$ cat config.mk
export PLATFORM = asap7
export DESIGN_NAME = next_pc_sequencer_flat
export DESIGN_NICKNAME = d
export VERILOG_FILES = /design/src/rtl/next_pc_sequencer_if.sv /design/src/rtl/next_pc_sequencer.sv /design/src/flat_wrapper.sv
export SDC_FILE = /design/constraint.sdc
export NUM_CORES = 1
export LEC_CHECK = 0
export CAP_MARGIN = 20
export CORE_MARGIN = 1.5
export CORE_UTILIZATION = 25
export CORNER = TC
export CTS_BUF_LIST = BUFx4_ASAP7_75t_R BUFx8_ASAP7_75t_R
export CTS_CLUSTER_DIAMETER = 8
export DETAILED_ROUTE_END_ITERATION = 8
export DONT_BUFFER_PORTS = 1
export SETUP_SLACK_MARGIN = 30.0
export SYNTH_ARGS = -nofsm -noshare
export SYNTH_HDL_FRONTEND = slang
export SYNTH_SLANG_ARGS = --single-unit
$ cat constraint.sdc
# times in ps, capacitances in fF
create_clock -name clk -period 1495 [get_ports clk]
set_input_delay 74.75 -clock clk [delete_from_list [all_inputs] [get_ports clk]]
set_output_delay 74.75 -clock clk [all_outputs]
set_load 5 [all_outputs]
$ cat src/rtl/next_pc_sequencer_if.sv
// Fetch-path bundle between the control/ALU path (master) and the next-PC
// sequencer (slave). COUNT_W must match the sequencer's COUNT_W.
interface next_pc_sequencer_if #(
  parameter int COUNT_W = 16
);
  logic [31:0]        pc_current;
  logic               stall;
  logic               branch_taken;
  logic [31:0]        branch_imm;
  logic               jump;
  logic [25:0]        jump_target;
  logic               jr;
  logic [31:0]        jr_addr;
  logic [31:0]        pc_next;
  logic [31:0]        pc_plus4;
  logic               redirect_pending;
  logic               misaligned;
  logic [COUNT_W-1:0] fetch_count;

  modport master (
    output pc_current, stall, branch_taken, branch_imm,
           jump, jump_target, jr, jr_addr,
    input  pc_next, pc_plus4, redirect_pending, misaligned, fetch_count
  );

  modport slave (
    input  pc_current, stall, branch_taken, branch_imm,
           jump, jump_target, jr, jr_addr,
    output pc_next, pc_plus4, redirect_pending, misaligned, fetch_count
  );
endinterface

$ cat src/rtl/next_pc_sequencer.sv
// Computes the next fetch address for Program_Counter. Holds the PC while
// stalled and replays a redirect that arrived during the stall.
module next_pc_sequencer #(
  parameter logic [31:0] RESET_VECTOR = 32'h0000_0000,
  parameter int          COUNT_W      = 16
) (
  input  logic                clk,
  input  logic                reset_n,
  next_pc_sequencer_if.slave  bus
);

  typedef enum logic [1:0] {
    BOOT = 2'd0,
    RUN  = 2'd1,
    HOLD = 2'd2,
    PEND = 2'd3
  } state_e;

  state_e             state_q, state_d;
  logic [31:0]        latch_q, latch_d;
  logic [COUNT_W-1:0] count_q, count_d;
  logic               mis_q, mis_d;

  logic [31:0] pc_plus4;
  logic [31:0] br_target;
  logic [31:0] j_target;
  logic [31:0] jr_target;
  logic [31:0] live_target;
  logic        live_req;
  logic [31:0] pc_next;

  // Candidate targets; all arithmetic wraps mod 2^32.
  always_comb begin
    pc_plus4  = bus.pc_current + 32'd4;
    br_target = pc_plus4 + {bus.branch_imm[29:0], 2'b00};
    j_target  = {pc_plus4[31:28], bus.jump_target, 2'b00};
    jr_target = {bus.jr_addr[31:2], 2'b00};
    live_req  = bus.jr | bus.jump | bus.branch_taken;
    if (bus.jr)        live_target = jr_target;
    else if (bus.jump) live_target = j_target;
    else               live_target = br_target;
  end

  // NOTE: every signal written here gets a default first, so no path can
  // leave one unassigned and infer a latch.
  always_comb begin
    state_d = state_q;
    latch_d = latch_q;
    count_d = count_q;
    pc_next = bus.pc_current;

    unique case (state_q)
      BOOT: begin
        pc_next = RESET_VECTOR;
        state_d = RUN;
      end
      RUN, HOLD: begin
        if (!bus.stall) begin
          pc_next = live_req ? live_target : pc_plus4;
          count_d = count_q + 1'b1;
          state_d = RUN;
        end else if (live_req) begin
          latch_d = live_target;
          state_d = PEND;
        end else begin
          state_d = HOLD;
        end
      end
      PEND: begin
        if (bus.stall) begin
          if (live_req) latch_d = live_target;
        end else begin
          // A live redirect in the release cycle beats the replayed one.
          pc_next = live_req ? live_target : latch_q;
          latch_d = '0;
          count_d = count_q + 1'b1;
          state_d = RUN;
        end
      end
      default: state_d = BOOT;
    endcase

    if (!reset_n) pc_next = RESET_VECTOR;
  end

  assign mis_d = bus.jr && (bus.jr_addr[1:0] != 2'b00) && (state_q != BOOT);

  // NOTE: sequential state uses non-blocking assignments so every register
  // samples the pre-edge values regardless of statement order.
  always_ff @(posedge clk) begin
    if (!reset_n) begin
      state_q <= BOOT;
      latch_q <= '0;
      count_q <= '0;
      mis_q   <= 1'b0;
    end else begin
      state_q <= state_d;
      latch_q <= latch_d;
      count_q <= count_d;
      mis_q   <= mis_d;
    end
  end

  assign bus.pc_next          = pc_next;
  assign bus.pc_plus4         = pc_plus4;
  assign bus.redirect_pending = (state_q == PEND);
  assign bus.misaligned       = mis_q;
  assign bus.fetch_count      = count_q;

endmodule

$ cat src/flat_wrapper.sv
// flat-port wrapper written by rule: the top's interface ports become plain ports
module next_pc_sequencer_flat 
#(
  parameter logic [31:0] RESET_VECTOR = 32'h0000_0000,
  parameter int          COUNT_W      = 16
)
  (clk, reset_n, bus_pc_current, bus_stall, bus_branch_taken, bus_branch_imm, bus_jump, bus_jump_target, bus_jr, bus_jr_addr, bus_pc_next, bus_pc_plus4, bus_redirect_pending, bus_misaligned, bus_fetch_count);
  next_pc_sequencer_if #(.COUNT_W(COUNT_W)) bus_i ();
  input  logic clk;
  input  logic reset_n;
  input wire logic [$bits(bus_i.pc_current)-1:0] bus_pc_current;
  input wire logic [$bits(bus_i.stall)-1:0] bus_stall;
  input wire logic [$bits(bus_i.branch_taken)-1:0] bus_branch_taken;
  input wire logic [$bits(bus_i.branch_imm)-1:0] bus_branch_imm;
  input wire logic [$bits(bus_i.jump)-1:0] bus_jump;
  input wire logic [$bits(bus_i.jump_target)-1:0] bus_jump_target;
  input wire logic [$bits(bus_i.jr)-1:0] bus_jr;
  input wire logic [$bits(bus_i.jr_addr)-1:0] bus_jr_addr;
  output wire logic [$bits(bus_i.pc_next)-1:0] bus_pc_next;
  output wire logic [$bits(bus_i.pc_plus4)-1:0] bus_pc_plus4;
  output wire logic [$bits(bus_i.redirect_pending)-1:0] bus_redirect_pending;
  output wire logic [$bits(bus_i.misaligned)-1:0] bus_misaligned;
  output wire logic [$bits(bus_i.fetch_count)-1:0] bus_fetch_count;
  assign bus_i.pc_current = bus_pc_current;
  assign bus_i.stall = bus_stall;
  assign bus_i.branch_taken = bus_branch_taken;
  assign bus_i.branch_imm = bus_branch_imm;
  assign bus_i.jump = bus_jump;
  assign bus_i.jump_target = bus_jump_target;
  assign bus_i.jr = bus_jr;
  assign bus_i.jr_addr = bus_jr_addr;
  assign bus_pc_next = bus_i.pc_next;
  assign bus_pc_plus4 = bus_i.pc_plus4;
  assign bus_redirect_pending = bus_i.redirect_pending;
  assign bus_misaligned = bus_i.misaligned;
  assign bus_fetch_count = bus_i.fetch_count;
  next_pc_sequencer #(.RESET_VECTOR(RESET_VECTOR), .COUNT_W(COUNT_W)) u_core (.clk(clk), .reset_n(reset_n), .bus(bus_i));
endmodule
$ cat asap7_excerpts/config.mk
# From asap7/config.mk (excerpt)
# A value set with ?= is a default, which the design's own settings replace.
export DONT_USE_CELLS          = *x1p*_ASAP7* *xp*_ASAP7*
export DONT_USE_CELLS          += SDF* ICG*
export PLACE_DENSITY ?= 0.60
export MIN_ROUTING_LAYER       ?= M2
export MIN_CLK_ROUTING_LAYER   ?= M4
export MAX_ROUTING_LAYER       ?= M7
$ cat asap7_excerpts/tech.lef
# From asap7/lef/asap7_tech_1x_201209.lef (excerpt)
LAYER M1
  TYPE ROUTING ;
  DIRECTION VERTICAL ;
  PITCH 0.036 ;
  WIDTH 0.018 ;
END M1
LAYER M2
  TYPE ROUTING ;
  DIRECTION HORIZONTAL ;
  WIDTH 0.018 ;
  PITCH 0.045 0.036 ;
END M2
LAYER M3
  TYPE ROUTING ;
  DIRECTION VERTICAL ;
  PITCH 0.036 ;
  WIDTH 0.018 ;
END M3
LAYER M4
  TYPE ROUTING ;
  DIRECTION HORIZONTAL ;
  PITCH 0.048 ;
  WIDTH 0.024 ;
END M4
LAYER M5
  TYPE ROUTING ;
  DIRECTION VERTICAL ;
  PITCH 0.048 ;
  WIDTH 0.024 ;
END M5
LAYER M6
  TYPE ROUTING ;
  DIRECTION HORIZONTAL ;
  PITCH 0.064 ;
  WIDTH 0.032 ;
END M6
LAYER M7
  TYPE ROUTING ;
  DIRECTION VERTICAL ;
  PITCH 0.064 ;
  WIDTH 0.032 ;
  TYPE ROUTING ;
  DIRECTION VERTICAL ;
END M7
# From asap7/lef/asap7sc7p5t_28_R_1x_220121a.lef (excerpt)
SITE asap7sc7p5t
  CLASS CORE ;
  SIZE 0.054 BY 0.270 ;
END asap7sc7p5t
$ cat asap7_excerpts/setRC.tcl
# From asap7/setRC.tcl (excerpt)
# kohm/um and fF/um, for estimates until the routed wires are extracted.
set_layer_rc -layer M2 -resistance 4.62311E-02 -capacitance 1.84542E-01
set_layer_rc -layer M3 -resistance 3.63251E-02 -capacitance 1.53955E-01
set_layer_rc -layer M4 -resistance 2.03083E-02 -capacitance 1.89434E-01
set_layer_rc -layer M5 -resistance 1.93005E-02 -capacitance 1.71593E-01
set_layer_rc -layer M6 -resistance 1.18619E-02 -capacitance 1.76146E-01
set_layer_rc -layer M7 -resistance 1.25311E-02 -capacitance 1.47030E-01
set_wire_rc -signal -resistance 3.23151E-02 -capacitance 1.73323E-01
set_wire_rc -clock -resistance 5.13971E-02 -capacitance 1.44549E-01
$ cat asap7_excerpts/cells.lib
/* An excerpt, not the whole library; the values are those that the flow read. It holds, for a
   selection of cell families, the type with the most instances after synthesis (run 1). It also
   covers part of the worst setup path after synthesis (run 1). Some of that path's arcs have their
   delay table, with only the index points near the path's slews and loads. Of an arc's conditions,
   only those that set its delay on the path are kept. Further tables are examples, with their first
   few index points only. All files have the units and conditions of the first. Everything else is
   left out. */
/* asap7/lib/NLDM/asap7sc7p5t_AO_RVT_TT_nldm_211120.lib.gz */
library (asap7sc7p5t_AO_RVT_TT_nldm_211120) {
  delay_model : table_lookup;
  capacitive_load_unit (1,ff);
  leakage_power_unit : "1pW";
  time_unit : "1ps";
  voltage_unit : "1V";
  input_threshold_pct_fall : 50;
  input_threshold_pct_rise : 50;
  nom_temperature : 25;
  nom_voltage : 0.7;
  output_threshold_pct_fall : 50;
  output_threshold_pct_rise : 50;
  slew_lower_threshold_pct_fall : 10;
  slew_lower_threshold_pct_rise : 10;
  slew_upper_threshold_pct_fall : 90;
  slew_upper_threshold_pct_rise : 90;
  operating_conditions (PVT_0P7V_25C) {
    process : 1;
    temperature : 25;
    voltage : 0.7;
  }
  lu_table_template (delay_template_7x7_x1) {
    variable_1 : input_net_transition;
    variable_2 : total_output_net_capacitance;
  }
  power_lut_template (power_template_7x7_x1) {
    variable_1 : input_transition_time;
    variable_2 : total_output_net_capacitance;
  }
  cell (AO21x1_ASAP7_75t_R) {
    area : 0.08748;
    leakage_power () {
      value : 121.333;
    }
    pin (Y) {
      direction : output;
      function : "(A1 * A2) + (B)";
      internal_power () {
        related_pin : "B";
        when : "(!A1 * !A2)";
        rise_power (power_template_7x7_x1) {
          index_1 ("5, 10, 20");
          index_2 ("0.72, 1.44");
          values ( \
            "0.101072, 0.105126", \
            "0.096912, 0.100737", \
            "0.092836, 0.0960597" \
          );
        }
      }
    }
    pin (A1) {
      direction : input;
      capacitance : 0.556025;
      rise_capacitance : 0.556025;
      fall_capacitance : 0.547479;
    }
    pin (A2) {
      direction : input;
      capacitance : 0.57002;
      rise_capacitance : 0.57002;
      fall_capacitance : 0.56961;
    }
    pin (B) {
      direction : input;
      capacitance : 0.570737;
      rise_capacitance : 0.56451;
      fall_capacitance : 0.570737;
    }
  }
  cell (AO221x1_ASAP7_75t_R) {
    area : 0.1458;
    pin (Y) {
      direction : output;
      function : "(A1 * A2) + (B1 * B2) + (C)";
      timing () {
        related_pin : "C";
        timing_sense : positive_unate;
        timing_type : combinational;
        when : "(A1 * !A2 * B1 * !B2)";
        cell_fall (delay_template_7x7_x1) {
          index_1 ("10, 20, 40");
          index_2 ("1.44, 2.88, 5.76, 11.52");
          values ( \
            "34.1732, 40.1273, 50.4464, 69.597", \
            "36.6469, 42.5917, 52.9165, 72.0667", \
            "41.3825, 47.3508, 57.5929, 76.772" \
          );
        }
      }
    }
    pin (A1) {
      direction : input;
      capacitance : 0.47191;
      rise_capacitance : 0.464921;
      fall_capacitance : 0.47191;
    }
    pin (A2) {
      direction : input;
      capacitance : 0.437606;
      rise_capacitance : 0.435392;
      fall_capacitance : 0.437606;
    }
    pin (B1) {
      direction : input;
      capacitance : 0.517836;
      rise_capacitance : 0.517645;
      fall_capacitance : 0.517836;
    }
    pin (B2) {
      direction : input;
      capacitance : 0.484954;
      rise_capacitance : 0.484954;
      fall_capacitance : 0.479405;
    }
    pin (C) {
      direction : input;
      capacitance : 0.481658;
      rise_capacitance : 0.475252;
      fall_capacitance : 0.481658;
    }
  }
}
/* asap7/lib/NLDM/asap7sc7p5t_INVBUF_RVT_TT_nldm_220122.lib.gz */
library (asap7sc7p5t_INVBUF_RVT_TT_nldm_211120) {
  lu_table_template (delay_template_7x7_x1) {
    variable_1 : input_net_transition;
    variable_2 : total_output_net_capacitance;
  }
  cell (BUFx2_ASAP7_75t_R) {
    area : 0.0729;
    leakage_power () {
      value : 136.426;
    }
    pin (Y) {
      direction : output;
      function : "A";
    }
    pin (A) {
      direction : input;
      capacitance : 0.534279;
      rise_capacitance : 0.534279;
      fall_capacitance : 0.53423;
    }
  }
  cell (INVx1_ASAP7_75t_R) {
    area : 0.04374;
    leakage_power () {
      value : 51.1588;
    }
    pin (Y) {
      direction : output;
      function : "!A";
      timing () {
        related_pin : "A";
        timing_sense : negative_unate;
        timing_type : combinational;
        cell_fall (delay_template_7x7_x1) {
          index_1 ("20, 40, 80");
          index_2 ("1.44, 2.88, 5.76");
          values ( \
            "13.3743, 18.4017, 27.697", \
            "17.8226, 24.5832, 35.049", \
            "23.7179, 33.1966, 47.1425" \
          );
        }
      }
    }
    pin (A) {
      direction : input;
      capacitance : 0.619928;
      rise_capacitance : 0.619928;
      fall_capacitance : 0.619647;
    }
  }
}
/* asap7/lib/NLDM/asap7sc7p5t_OA_RVT_TT_nldm_211120.lib.gz */
library (asap7sc7p5t_OA_RVT_TT_nldm_211120) {
  lu_table_template (delay_template_7x7_x1) {
    variable_1 : input_net_transition;
    variable_2 : total_output_net_capacitance;
  }
  cell (OA211x2_ASAP7_75t_R) {
    area : 0.11664;
    pin (Y) {
      direction : output;
      function : "(A1 * B * C) + (A2 * B * C)";
      timing () {
        related_pin : "A2";
        timing_sense : positive_unate;
        timing_type : combinational;
        cell_fall (delay_template_7x7_x1) {
          index_1 ("5, 10, 20");
          index_2 ("1.44, 2.88");
          values ( \
            "31.5578, 35.5282", \
            "32.887, 36.8456", \
            "35.7935, 39.7477" \
          );
        }
      }
    }
    pin (A1) {
      direction : input;
      capacitance : 0.488092;
      rise_capacitance : 0.483123;
      fall_capacitance : 0.488092;
    }
    pin (A2) {
      direction : input;
      capacitance : 0.516908;
      rise_capacitance : 0.516651;
      fall_capacitance : 0.516908;
    }
    pin (B) {
      direction : input;
      capacitance : 0.393812;
      rise_capacitance : 0.393812;
      fall_capacitance : 0.387549;
    }
    pin (C) {
      direction : input;
      capacitance : 0.404454;
      rise_capacitance : 0.404454;
      fall_capacitance : 0.395856;
    }
  }
}
/* asap7/lib/NLDM/asap7sc7p5t_SIMPLE_RVT_TT_nldm_211120.lib.gz */
library (asap7sc7p5t_SIMPLE_RVT_TT_nldm_211120) {
  lu_table_template (delay_template_7x7_x1) {
    variable_1 : input_net_transition;
    variable_2 : total_output_net_capacitance;
  }
  power_lut_template (power_template_7x7_x1) {
    variable_1 : input_transition_time;
    variable_2 : total_output_net_capacitance;
  }
  cell (AND2x2_ASAP7_75t_R) {
    area : 0.08748;
    leakage_power () {
      value : 149.786;
    }
    pin (Y) {
      direction : output;
      function : "(A * B)";
    }
    pin (A) {
      direction : input;
      capacitance : 0.483326;
      rise_capacitance : 0.483326;
      fall_capacitance : 0.470103;
    }
    pin (B) {
      direction : input;
      capacitance : 0.526322;
      rise_capacitance : 0.526025;
      fall_capacitance : 0.526322;
    }
  }
  cell (NAND2x1_ASAP7_75t_R) {
    area : 0.08748;
    leakage_power () {
      value : 91.2355;
    }
    pin (Y) {
      direction : output;
      function : "(!A) + (!B)";
      internal_power () {
        related_pin : "B";
        rise_power (power_template_7x7_x1) {
          index_1 ("5, 10");
          index_2 ("0.72, 1.44, 2.88");
          values ( \
            "0.193895, 0.201608, 0.207855", \
            "0.186267, 0.19231, 0.1993" \
          );
        }
      }
    }
    pin (A) {
      direction : input;
      capacitance : 0.990183;
      rise_capacitance : 0.990183;
      fall_capacitance : 0.953971;
    }
    pin (B) {
      direction : input;
      capacitance : 0.990331;
      rise_capacitance : 0.988843;
      fall_capacitance : 0.990331;
    }
  }
  cell (OR3x1_ASAP7_75t_R) {
    area : 0.08748;
    pin (Y) {
      direction : output;
      function : "(A) + (B) + (C)";
      timing () {
        related_pin : "A";
        timing_sense : positive_unate;
        timing_type : combinational;
        cell_rise (delay_template_7x7_x1) {
          index_1 ("40, 80, 160");
          index_2 ("0.72, 1.44, 2.88");
          values ( \
            "21.6362, 24.7738, 30.6284", \
            "26.5362, 29.7214, 35.622", \
            "32.7495, 36.1018, 42.0518" \
          );
        }
      }
    }
    pin (A) {
      direction : input;
      capacitance : 0.591509;
      rise_capacitance : 0.591509;
      fall_capacitance : 0.589412;
    }
    pin (B) {
      direction : input;
      capacitance : 0.553062;
      rise_capacitance : 0.541743;
      fall_capacitance : 0.553062;
    }
    pin (C) {
      direction : input;
      capacitance : 0.553348;
      rise_capacitance : 0.540973;
      fall_capacitance : 0.553348;
    }
  }
  cell (XNOR2x2_ASAP7_75t_R) {
    area : 0.16038;
    pin (Y) {
      direction : output;
      function : "(A * B) + (!A * !B)";
      timing () {
        related_pin : "B";
        timing_sense : negative_unate;
        timing_type : combinational;
        when : "!A";
        cell_fall (delay_template_7x7_x1) {
          index_1 ("10, 20");
          index_2 ("1.44, 2.88");
          values ( \
            "35.6131, 39.2336", \
            "38.2382, 41.883" \
          );
        }
      }
    }
    pin (A) {
      direction : input;
      capacitance : 0.972655;
      rise_capacitance : 0.968393;
      fall_capacitance : 0.972655;
    }
    pin (B) {
      direction : input;
      capacitance : 0.940348;
      rise_capacitance : 0.940348;
      fall_capacitance : 0.83577;
    }
  }
}
The excerpt's cells in the synthesized netlist (run 1)
{"cell": "AO21x1", "n": 87, "total_area_um2": 7.611}
{"cell": "INVx1", "n": 87, "total_area_um2": 3.805}
{"cell": "NAND2x1", "n": 79, "total_area_um2": 6.911}
{"cell": "AND2x2", "n": 69, "total_area_um2": 6.036}
{"cell": "BUFx2", "n": 58, "total_area_um2": 4.228}
{"cell": "XNOR2x2", "n": 48, "total_area_um2": 7.698}
{"cell": "OA211x2", "n": 26, "total_area_um2": 3.033}
{"cell": "OR3x1", "n": 25, "total_area_um2": 2.187}
{"cell": "AO221x1", "n": 13, "total_area_um2": 1.895}
{"cell": "types not in the excerpt (37)", "n": 503, "total_area_um2": 69.576}
{"cell": "total", "n": 995, "total_area_um2": 112.980}

Slew, load and delay along the worst setup path after synthesis (run 1)
No wires, ideal clock.
{"block": "synth_launch", "path_kind": "input to output", "port_arrival_ps": 74.8}
{"cell": "BUFx6f", "pins": "A->Y", "edge_in_out": "fall->fall", "in_slew_ps": 0.0, "load_fF": 5.84, "arc_delay_ps": 16.3}
{"cell": "XOR2x2", "pins": "A->Y", "edge_in_out": "fall->rise", "in_slew_ps": 11.3, "load_fF": 5.62, "arc_delay_ps": 44.2}
{"cell": "INVx1", "pins": "A->Y", "edge_in_out": "rise->fall", "in_slew_ps": 30.3, "load_fF": 2.38, "arc_delay_ps": 19.5}
{"cell": "FAx1", "pins": "A->CON", "edge_in_out": "fall->rise", "in_slew_ps": 22.5, "load_fF": 2.61, "arc_delay_ps": 39.6}
{"cell": "FAx1", "pins": "CI->CON", "edge_in_out": "rise->fall", "in_slew_ps": 64.9, "load_fF": 1.55, "arc_delay_ps": 36.1}
{"cell": "OR3x1", "pins": "A->Y", "edge_in_out": "fall->fall", "in_slew_ps": 43.7, "load_fF": 1.37, "arc_delay_ps": 39.2}
{"cell": "AO21x1", "pins": "A1->Y", "edge_in_out": "fall->fall", "in_slew_ps": 17.1, "load_fF": 2.25, "arc_delay_ps": 29.5}
{"cell": "AOI211x1", "pins": "A1->Y", "edge_in_out": "fall->rise", "in_slew_ps": 20.2, "load_fF": 2.50, "arc_delay_ps": 27.2}
{"cell": "OR3x1", "pins": "A->Y", "edge_in_out": "rise->rise", "in_slew_ps": 41.9, "load_fF": 2.10, "arc_delay_ps": 27.7}
{"cell": "AND2x2", "pins": "B->Y", "edge_in_out": "rise->rise", "in_slew_ps": 22.0, "load_fF": 1.50, "arc_delay_ps": 24.7}
{"cell": "XNOR2x2", "pins": "B->Y", "edge_in_out": "rise->fall", "in_slew_ps": 12.2, "load_fF": 0.52, "arc_delay_ps": 33.9}
{"cell": "OA211x2", "pins": "A2->Y", "edge_in_out": "fall->fall", "in_slew_ps": 8.9, "load_fF": 0.48, "arc_delay_ps": 30.0}
{"cell": "AO221x1", "pins": "C->Y", "edge_in_out": "fall->fall", "in_slew_ps": 12.3, "load_fF": 3.41, "arc_delay_ps": 42.6}
{"cell": "NAND2x1", "pins": "A->Y", "edge_in_out": "fall->rise", "in_slew_ps": 29.8, "load_fF": 0.59, "arc_delay_ps": 17.9}
{"cell": "AO222x2", "pins": "C1->Y", "edge_in_out": "rise->rise", "in_slew_ps": 17.3, "load_fF": 0.53, "arc_delay_ps": 25.7}
{"cell": "AND2x2", "pins": "B->Y", "edge_in_out": "rise->rise", "in_slew_ps": 10.2, "load_fF": 5.00, "arc_delay_ps": 29.3}
{"block": "synth_capture", "arrival_time_ps": 558.2, "t_required_ps": 1420.2, "slack_ps": 862.1}

==> summary.md, run 1 <==
| Metric | Value |
|---|---|
| Highest ir drop seen on vdd | about 0.48 mV |
| Number of setup buffers added after CTS | 0 |
| Main combinational cell family by area after synthesis | compound AO/OA/AOI/OAI gates |
| Kind of critical path | primary input to output pin |
| Async set or reset register ratio after synthesis | 0% |
| Hpwl dp | 3330 um |
| Initial Util | 25.3% |
| Fraction of synthesized cell area taken by the top area cell type | around an eighth |
| Leak | 85.2 nW |
| Number of buffers created by CTS | 5 |
| TritonRoute pass-1 iters | 4 |
| Sort of element at the end of the critical path | output pin |
| Filler Cells Inserted | 1998 |
| Routed Wire Length | slightly above 4000 um |
| Synth cell types | between 40 and 50 |
| Drt first-iter violations | 210 |
| Part of the Yosys area used for sequential elements | 13.2% |
| Per-instance average area after synthesis | 0.114 sq um |
| Fmax | approximately 1.4 GHz |
| Max FO, Critical Path | 34 |
| Finish-stage setup viols | 0 |
| Number of slew-limit violations in the final report | 0 |
| Area of the core | 447 sq um |
| GRT Total Usage | under 10% |
| Total number of yosys warnings | 1 |
| Cell Pwr Density | roughly 1200 mW/mm^2 |
| Number of global-route vias before repair | 8316 |
| M2 layer wirelength in the final routing | roughly 1300 um |
| Data required time at the worst endpoint | ~1400 ps |
| Gp weighted congestion | 0.587 |
| M3 wire length | 1700 um |
| Remaining design rule violation count | 0 |
| Cell type with the highest aggregate area in the netlist | DFFHQNx1_ASAP7_75t_R |
| Maximum level of the CTS H-tree | 2 |
| CP max-delay cell | OA211x2_ASAP7_75t_R |
| Clock tree buffer depth | 2 |
| Syn Inst Count | 995 |
| Register cell area after layout | 14.9 sq um |
| Final critical-path share of the clock period | 47.2% |
| Skew-Pair Late Insertion Delay | 60 ps |
| Hold crit path type | primary input to flip-flop |
| Share of synthesized cell area in full adder, half adder and majority cells | around 2.1% |
| Aggregate global routing overflow | 0 |
| Fraction of the mapped netlist area in compound gates | 33.7% |
| Post-synthesis simple-gate area fraction | 31.6% |
| M4 Routed Length | approximately 740 um |
| Kind of start point of the critical path | primary input |
| Combined area of the multi-input logic cells | between 80 and 90 sq um |
| Pin count of the biggest net entering global routing | 54 |
| Die boundary height | 24.3 um |
| Ports | 210 |
| Hold violation count in the final report | 0 |
| Global-route wire length before repair | 5610 um |
| Clock tree from TritonCTS | done |
| Fraction of synthesized cell area in xor and xnor cells | 10.9% |
| Final net count | roughly 1100 |
| Count of nets left with antenna violations after detail routing | 0 |
| Setup repair after global routing missed its margin | false |
| Fraction of layout cells with a size suffix above 1 | 34.1% |
| Post-route setup TNS | 0 ps |
| Delay of the slowest critical-path stage | 60 ps |
| Most frequent cells after synthesis | AO21x1_ASAP7_75t_R (87), INVx1_ASAP7_75t_R (87), NAND2x1_ASAP7_75t_R (79), AND2x2_ASAP7_75t_R (69), AND3x1_ASAP7_75t_R (59) |
| Mapped Area | 113 sq um |
| Total of cells resized after clock tree synthesis | 0 |
| Syn-to-layout area delta | -0.322% |
| Width of the chip | 24.3 um |
| Antenna cells | 0 |
| Slew at the pin closest to its max-slew limit | 199 ps |
| Average wire per cell in the routed design | 3.75 um |
| Worst endpoint data arrival time | 631 ps |
| Via count | 9709 |
| End-of-flow core utilization | 25.2% |
| Die area | 588 sq um |
| Post-layout min period | 706 ps |
| Net count of the mapped netlist | 1125 |
| Routed vias/inst | a little under 9 |
| Total of buffers placed on input and output ports | 0 |
| Number of cell rows | 78 |
| Slew headroom | 37.7% |
| Hold-fix buffers, CTS | 0 |
| Clock Pin Slew Worst Setup and Hold Paths | roughly 28 ps |
| Dominant cells by area after synthesis | DFFHQNx1_ASAP7_75t_R (13%), XNOR2x2_ASAP7_75t_R (6.8%), AO21x1_ASAP7_75t_R (6.7%), NAND2x1_ASAP7_75t_R (6.1%), AND2x2_ASAP7_75t_R (5.3%) |
| Flip-flop and latch count after synthesis | 51 |
| Cell repeated most along the worst path | OA211x2_ASAP7_75t_R |
| Library cell used as clock root buffer | BUFx4_ASAP7_75t_R |
| Status | completed |
| Number of sinks handled by clock tree synthesis | 51 |
| Maximum Capacitance Violations | 0 |
| Synth Flop Type | DFFHQNx1_ASAP7_75t_R |
| Cell Chain, Critical Path | AND4x1 -> BUFx3 -> NAND3x2 -> XNOR2x1 -> OA211x2 -> OA211x2 -> OR3x1 -> AO21x2 -> XNOR2x1 -> OA211x2 -> AO221x1 -> OAI21x1 -> AO32x1 -> AO22x1 |
| Clock skew | 3.14 ps |
[path summary, 6_finish.rpt]
kind / from / endpoint / slack (ps) / cells past startpoint
worst min register to register: u_core.latch_q[13]$_SDFFE_PN0P_ / u_core.latch_q[13]$_SDFFE_PN0P_ / 52 / 1
worst min-delay path: reset_n / u_core.bus.fetch_count[10]$_SDFFE_PN0P_ / 15 / 1
worst max register to register: u_core.state_q[0]$_SDFFE_PN0P_ / u_core.bus.fetch_count[15]$_SDFFE_PN0P_ / 982 / 12
worst max-delay path: bus_pc_current[4] / bus_pc_next[18] / 789 / 14
[flip-flops by register name, summed over array words and instances, names as in the netlist]
register / count
u_core.latch_q: 32
u_core.bus.misaligned: 1
u_core.state_q: 2
u_core.bus.fetch_count: 16
[cell families (layout without fill, tap and decap cells)]
logic type,count (synthesis),after routing
flops,51,51
fa+ha+maj,17,17
compound gates,318,318
buf+inv,159,97
simple gates,374,374
xor+xnor,76,76
[report_power, final]
group | switching, mW | internal [mW] | total (mW)
Sequential | 0.00140 | 0.0428 | 0.0442
Clock | 0.0138 | 0.00649 | 0.0203
Combinational | 0.0394 | 0.0341 | 0.0736
Total | 0.0546 | 0.0834 | 0.138
[critical path: cells and delay by family]
family                    cells  cell delay (ps)
AOI/OAI and AO/OA             8              293
xor gates and xnor gates      2               82
buffers and inverters         1               51
and+or+nand+nor               3              100
[cell type report]
class | instances | share of cell area [%]
clock buffers | 5 | 0.453
inverters | 87 | 3.38
flip-flops and latches | 51 | 13.2
repair buffers | 4 | 0.311
multi-input cells | 785 | 78.5
well taps | 156 | 4.04
clock inverters | 1 | 0.0777
[cell usage in the layout (no fill, tap or decap), drive strengths merged, types with 11 or more instances in the layout]
cell type  instances
AO221             13
OAI21             28
AND2              69
NOR2              24
OR3               25
AO31              11
OR2               38
AO32              35
NAND2             79
AOI211            13
AO21              89
INV               88
AND4              36
XOR2              23
OA211             26
DFFHQN            51
AND3              60
OA21              52
MAJ               15
OAI22             21
XNOR2             53
OR4               12
[metal layers]
layer	global-route usage (%)	vias to the layer above	share of wire [%]
M7	0	-	0
M5	3.37	0	7.5
M3	14.1	835	42
M2	16.2	5248	33
M1	-	3481	-
M6	0	0	0
M4	5.64	145	18
[per-stage QoR]
step / instances / setup WS (ps) / instance area, sq um / total power [mW] / hold WS, ps
2_1_floorplan: 995 / 862 / 113 / 0.117 / 50.2
3_3_place_gp: 1083 / 804 / 112 / 0.119 / 51.5
3_5_place_dp: 1083 / 801 / 112 / 0.119 / 51.8
4_1_cts: 1089 / 802 / 113 / 0.138 / 12.6
5_1_grt: 1089 / 779 / 113 / 0.142 / 8.77
6_report: 1089 / 789 / 113 / 0.138 / 15.4
Note: power is estimated with default switching activity, not from simulation.
==> run 2: changes to the inputs <==
==> constraint.sdc (replaced) <==
# times in ps, capacitances in fF
create_clock -name clk -period 680 [get_ports clk]
set_input_delay 34 -clock clk [delete_from_list [all_inputs] [get_ports clk]]
set_output_delay 34 -clock clk [all_outputs]
set_load 5 [all_outputs]
==> summary.md, run 2 (synthesis results as in run 1) <==
| Metric | Value |
|---|---|
| Highest ir drop seen on vdd | 1.21 mV |
| TritonRoute pass-1 iters | 4 |
| Leak | 88.3 nW |
| Area of the core | about 450 sq um |
| Worst hold slack | 1.94 ps |
| Post-route setup TNS | 0 ps |
| Initial Util | 25.3% |
| Width of the chip | 24.3 um |
| M4 Routed Length | 658 um |
| Sequential Power Share | 30.6% |
| Status | completed |
| Count of nets left with antenna violations after detail routing | 0 |
| Data required time at the worst endpoint | 646 ps |
| Number of slew-limit violations in the final report | 0 |
| Clock tree buffer depth | 2 |
| Number of buffers created by CTS | 5 |
| Antenna cells | 0 |
| R2r setup slk | 160 ps |
| RR Startpoint | u_core.state_q[1]$_SDFFE_PN0P_ |
| Setup repair after global routing missed its margin | false |
| Clock tree from TritonCTS | done |
| Filler Cells Inserted | 2021 |
| Aggregate global routing overflow | 0 |
| Top register by number of flip-flops | u_core.latch_q |
| Routed Wire Length | 4160 um |
| M3 wire length | roughly 1800 um |
| Clock Pin Slew Worst Setup and Hold Paths | 33 ps |
| End of the worst register-to-register path | u_core.bus.fetch_count[15]$_SDFFE_PN0P_ |
| Average wire per cell in the routed design | between 3 and 4 um |
| Remaining design rule violation count | 0 |
| Number of sinks handled by clock tree synthesis | 51 |
| Most frequent cells in the layout | INVx1_ASAP7_75t_R (87), AO21x1_ASAP7_75t_R (87), NAND2x1_ASAP7_75t_R (79), AND2x2_ASAP7_75t_R (69), AND3x1_ASAP7_75t_R (59) |
| Maximum Capacitance Violations | 0 |
| Cell Pwr Density | 2750 mW/mm^2 |
| Combinational fraction of design power | a little over half |
| Via count | 9916 |
| Maximum level of the CTS H-tree | 2 |
| GRT Total Usage | 8.04% |
| Worst slack at placement | 78.0 ps |
| Switch Pwr | ~0.13 mW |
| Placed inst area | 113 sq um |
| Total of buffers placed on input and output ports | 0 |
| Fraction of layout cells with a size suffix above 1 | 36.2% |
| Clock skew | a little over 6 ps |
| Number of cell rows | between 70 and 80 |
| Drt first-iter violations | approximately 230 |
| Sort of element at the end of the critical path | output pin |
| Number of instances on the worst hold path | 3 |
| Internal power contribution | 0.192 mW |
| Final net count | 1093 |
| Flip-flop count of the largest register, all copies and words added | 32 |
| Routed vias/inst | 8.85 |
| Finish-stage setup viols | 0 |
| Syn-to-layout area delta | 1.94% |
| Worst endpoint data arrival time | 573 ps |
| Hold crit path type | primary input to flip-flop |
| Pin count of the biggest net entering global routing | 40 |
| Global-route wire length before repair | 5690 um |
| Top sig layer | M5 |
| Kind of start point of the critical path | primary input |
| Part of the total power dissipated in the clock network | 17.0% |
| Die area | 588 sq um |
| Number of global-route vias before repair | 8593 |
| Library cell used as clock root buffer | BUFx4_ASAP7_75t_R |
| Hpwl dp | around 3300 um |
| Gp weighted congestion | ~0.59 |
| Max FO, Critical Path | 13 |
| Slew headroom | about a third |
| Kind of critical path | primary input to output pin |
| M2 layer wirelength in the final routing | roughly 1400 um |
| Min setup slack post-route | 73.4 ps |
| Hold violation count in the final report | 0 |
| Final critical-path share of the clock period | 89.2% |
| Final std cell area, no fill | roughly 120 sq um |
| Fmax | 1.65 GHz |
| Slew at the pin closest to its max-slew limit | approximately 220 ps |
| Post-layout min period | 607 ps |
| Start point of the worst hold path | bus_jr_addr[23] |
| Skew-Pair Late Insertion Delay | 63 ps |
| R2R depth | 12 |
| Switching portion of total power | 39.6% |
| Die boundary height | roughly 24 um |
| End point of the worst hold path | u_core.latch_q[23]$_SDFFE_PN0P_ |
| Ports | between 200 and 250 |
| End-of-flow core utilization | about a quarter |
-- run 2: changes by cell type in the layout (fill, tap and decap cells not counted) --
cell / before / now
BUFx2_ASAP7_75t_R: 0 / 22
BUFx3_ASAP7_75t_R: 4 / 10
BUFx6f_ASAP7_75t_R: 0 / 1
BUFx8_ASAP7_75t_R: 0 / 1
INVx3_ASAP7_75t_R: 0 / 1
INVx4_ASAP7_75t_R: 1 / 0
INVx6_ASAP7_75t_R: 0 / 1
-- run 2: worst max path at each step --
stage | from | slack [ps] | endpoint | depth (start not counted)
final | bus_pc_current[4] | 73 | bus_pc_next[18] | 14
after floorplan | bus_pc_current[2] | 129 | bus_pc_next[15] | 16
after detailed placement | bus_pc_current[4] | 78 | bus_pc_next[18] | 14
after CTS | bus_pc_current[4] | 77 | bus_pc_next[18] | 14
after global placement | bus_pc_current[4] | 79 | bus_pc_next[18] | 14
after global routing | bus_pc_current[4] | 58 | bus_pc_next[18] | 14
-- run 2: power by group through the flow --
stage                     logic [mW]  clock network [mW]  registers (mW)
after global routing           0.173              0.0562          0.0973
after floorplan                0.156                   0           0.101
after detailed placement       0.162                   0           0.101
after global placement         0.161                   0           0.101
final                          0.166              0.0540          0.0971
after CTS                      0.166              0.0539          0.0971
-- run 2: timing repair --
item	in CTS	in global routing
hold endpoints to repair	33	1
gates resized for setup	0	0
hold buffers	21	1
setup buffers	0	0
-- run 2: area by class of cell --
| cell class | instances | area (sq um) | share of cell area (%) |
|---|---|---|---|
| multi-input cells | 785 | 88.4 | 76.8 |
| well taps | 156 | 4.55 | 3.95 |
| flip-flops and latches | 51 | 14.9 | 12.9 |
| clock inverters | 2 | 0.190 | 0.165 |
| inverters | 87 | 3.81 | 3.30 |
| repair buffers | 33 | 2.62 | 2.28 |
| clock buffers | 6 | 0.685 | 0.595 |
-- run 2: routing by layer --
metal | vias to the layer above | track usage (%)
M2 | 5476 | 16.8
M4 | 140 | 4.92
M5 | 0 | 3.27
M3 | 758 | 14.7
M6 | 0 | 0
M1 | 3542 | -
M7 | - | 0
-- run 2: through the flow --
stage,std cells,power [mW]
final,1120,0.317
after global routing,1120,0.326
after CTS,1119,0.317
after detailed placement,1090,0.263
after global placement,1090,0.262
after floorplan,995,0.257
-- run 2: worst max-delay path, stage by stage --
cell and delay, ps:
AND4x1_ASAP7_75t_R 79, BUFx3_ASAP7_75t_R 46, NAND3x2_ASAP7_75t_R 24, OR4x1_ASAP7_75t_R 49, AND4x1_ASAP7_75t_R 32, OA211x2_ASAP7_75t_R 46
OR3x1_ASAP7_75t_R 29, AO21x2_ASAP7_75t_R 33, XNOR2x1_ASAP7_75t_R 22, OA211x2_ASAP7_75t_R 32, AO221x1_ASAP7_75t_R 44, OAI21x1_ASAP7_75t_R 11
AO32x1_ASAP7_75t_R 28, AO22x1_ASAP7_75t_R 49
==> run 3: changes to the inputs <==
--- a/config.mk
+++ b/config.mk
@@ -11,6 +11,7 @@
 export CORNER = TC
 export CTS_BUF_LIST = BUFx4_ASAP7_75t_R BUFx8_ASAP7_75t_R
 export CTS_CLUSTER_DIAMETER = 8
+export CTS_CLUSTER_SIZE = 10
 export DETAILED_ROUTE_END_ITERATION = 8
 export DONT_BUFFER_PORTS = 1
 export SETUP_SLACK_MARGIN = 30.0
==> constraint.sdc (replaced) <==
# times in ps, capacitances in fF
create_clock -name clk -period 580 [get_ports clk]
set_input_delay 29 -clock clk [delete_from_list [all_inputs] [get_ports clk]]
set_output_delay 29 -clock clk [all_outputs]
set_load 5 [all_outputs]
==> summary.md, run 3 (synthesis results as in run 1) <==
| Metric | Value |
|---|---|
| Filler Cells Inserted | slightly above 2000 |
| Combinational fraction of design power | 53.7% |
| Total of buffers placed on input and output ports | 0 |
| Slew headroom | between 30% and 40% |
| Worst endpoint data arrival time | approximately 510 ps |
| Post-layout min period | 543 ps |
| Library cell used as clock root buffer | BUFx4_ASAP7_75t_R |
| Flip-flop count of the largest register, all copies and words added | 32 |
| Setup repair after global routing missed its margin | false |
| Remaining design rule violation count | 0 |
| Average wire per cell in the routed design | between 3 and 4 um |
| Initial Util | 25.3% |
| Data required time at the worst endpoint | 551 ps |
| Routed vias/inst | approximately 8.7 |
| Register cell area after layout | 14.9 sq um |
| Aggregate global routing overflow | 0 |
| Clock tree buffer depth | 2 |
| Final critical-path share of the clock period | 93.6% |
| Fraction of layout cells with a size suffix above 1 | 39.5% |
| Maximum Capacitance Violations | 0 |
| Sort of element at the end of the critical path | output pin |
| Hpwl dp | 3340 um |
| Maximum level of the CTS H-tree | 2 |
| Skew-Pair Late Insertion Delay | 61 ps |
| Highest ir drop seen on vdd | 1.72 mV |
| Via count | roughly 10000 |
| Number of slew-limit violations in the final report | 0 |
| Cell Pwr Density | roughly 3200 mW/mm^2 |
| TritonRoute pass-1 iters | 4 |
| GRT Total Usage | 8.16% |
| Part of the total power dissipated in the clock network | between 10% and 20% |
| Switch Pwr | 0.149 mW |
| Area of the core | 447 sq um |
| Kind of critical path | primary input to output pin |
| Non-filler cells in the finished layout | 1157 |
| Clock skew | 4.79 ps |
| Leak | 93.9 nW |
| Hold violation count in the final report | 0 |
| Start point of the worst hold path | bus_jump_target[24] |
| Finish-stage setup viols | 0 |
| Max FO, Critical Path | 9 |
| Setup crit start | bus_pc_current[6] |
| Routed Wire Length | 4270 um |
| Post-route setup TNS | 0 ps |
| Worst hold slack | 2.65 ps |
| Most frequent standard cell in the layout excluding fill and tap cells | INVx1_ASAP7_75t_R |
| Kind of start point of the critical path | primary input |
| RR Startpoint | u_core.state_q[0]$_SDFFE_PN0P_ |
| Width of the chip | 24.3 um |
| Top register by number of flip-flops | u_core.latch_q |
| Global-route wire length before repair | 5790 um |
| Slew at the pin closest to its max-slew limit | 209 ps |
| Number of placed instances with taps included | between 1000 and 1500 |
| Final net count | 1130 |
| Number of buffers created by CTS | 5 |
| Most frequent cells in the layout | INVx1_ASAP7_75t_R (87), AO21x1_ASAP7_75t_R (86), NAND2x1_ASAP7_75t_R (79), AND2x2_ASAP7_75t_R (68), AND3x1_ASAP7_75t_R (57) |
| Drt first-iter violations | between 200 and 250 |
| Die area | roughly 590 sq um |
| Number of instances on the worst hold path | 4 |
| Gp weighted congestion | about 0.59 |
| Hold crit path type | primary input to flip-flop |
| Internal power contribution | ~0.23 mW |
| Pin count of the biggest net entering global routing | 40 |
| Combined area of the multi-input logic cells | 89.0 sq um |
| R2R depth | 12 |
| Number of sinks handled by clock tree synthesis | 51 |
| Count of nets left with antenna violations after detail routing | 0 |
| Status | completed |
| Fmax | approximately 1.8 GHz |
| Clock Pin Slew Worst Setup and Hold Paths | between 30 and 40 ps |
| Switching portion of total power | 39.7% |
| Number of cell rows | 78 |
| Ports | 210 |
| Die boundary height | between 20 and 25 um |
| Syn-to-layout area delta | 5.28% |
| Antenna cells | 0 |
| Sequential Power Share | 30.2% |
| Number of global-route vias before repair | 8657 |
| Clock tree from TritonCTS | done |
| Overall power of the completed layout | 0.376 mW |
==> run 3: critical path, stage by stage <==
cell                 delay, ps
AND3x1_ASAP7_75t_R          64
AND3x4_ASAP7_75t_R          49
AND4x1_ASAP7_75t_R          35
XOR2x2_ASAP7_75t_R          36
XOR2x1_ASAP7_75t_R          38
OA211x2_ASAP7_75t_R         47
AO211x2_ASAP7_75t_R         24
AO21x2_ASAP7_75t_R          28
AO221x1_ASAP7_75t_R         36
AND3x1_ASAP7_75t_R          20
OR3x1_ASAP7_75t_R           37
OA21x2_ASAP7_75t_R          30
AOI21x1_ASAP7_75t_R         31
==> run 3: path summary, 6_finish.rpt <==
check | slack (ps) | to
min reg2reg | 51 | u_core.latch_q[3]$_SDFFE_PN0P_
max reg2reg | 64 | u_core.bus.fetch_count[15]$_SDFFE_PN0P_
min | 3 | u_core.latch_q[26]$_SDFFE_PN0P_
max | 37 | bus_pc_next[30]
==> run 3: layout make-up <==
class,count,share of cell area [%]
Timing Repair Buffer,69,5.00
Clock buffer,6,0.515
Multi-Input combinational cell,786,74.8
Sequential cell,51,12.5
Inverter,87,3.20
Clock inverter,2,0.172
Tap cell,156,3.82
==> run 3: metal layers <==
metal	track usage, %	vias to the layer above	wire, um
M6	0	0	0
M5	2.86	0	258
M2	16.9	5476	1420
M1	-	3613	-
M7	0	-	0
M4	5.25	139	695
M3	15.2	829	1890
==> run 3: what timing repair did <==
item                                   in CTS  in global routing
gates cloned                                0                  3
setup buffers                               4                  9
setup endpoints to repair                   3                  9
pin swaps                                   4                 16
endpoints found under the hold margin      39                  1
hold buffers                               30                  1
resized for setup                           2                 12
==> run 3: metrics by stage <==
| step | util [%] | cell area, sq um | worst slack (ps) |
|---|---|---|---|
| after floorplan | - | 113 | 38.6 |
| after global placement | 25.5 | 114 | 31.7 |
| after detailed placement | 25.5 | 114 | 27.9 |
| after CTS | 26.2 | 117 | 30.2 |
| after global routing | 26.6 | 119 | 29.3 |
| final | 26.6 | 119 | 36.9 |
==> run 3: power groups by stage <==
stage | Sequential (mW) | Combinational (mW) | Clock, mW
global placement | 0.118 | 0.191 | 0
floorplan | 0.118 | 0.183 | 0
finish | 0.114 | 0.202 | 0.0605
detailed placement | 0.118 | 0.193 | 0
global route | 0.114 | 0.210 | 0.0644
CTS | 0.114 | 0.199 | 0.0614
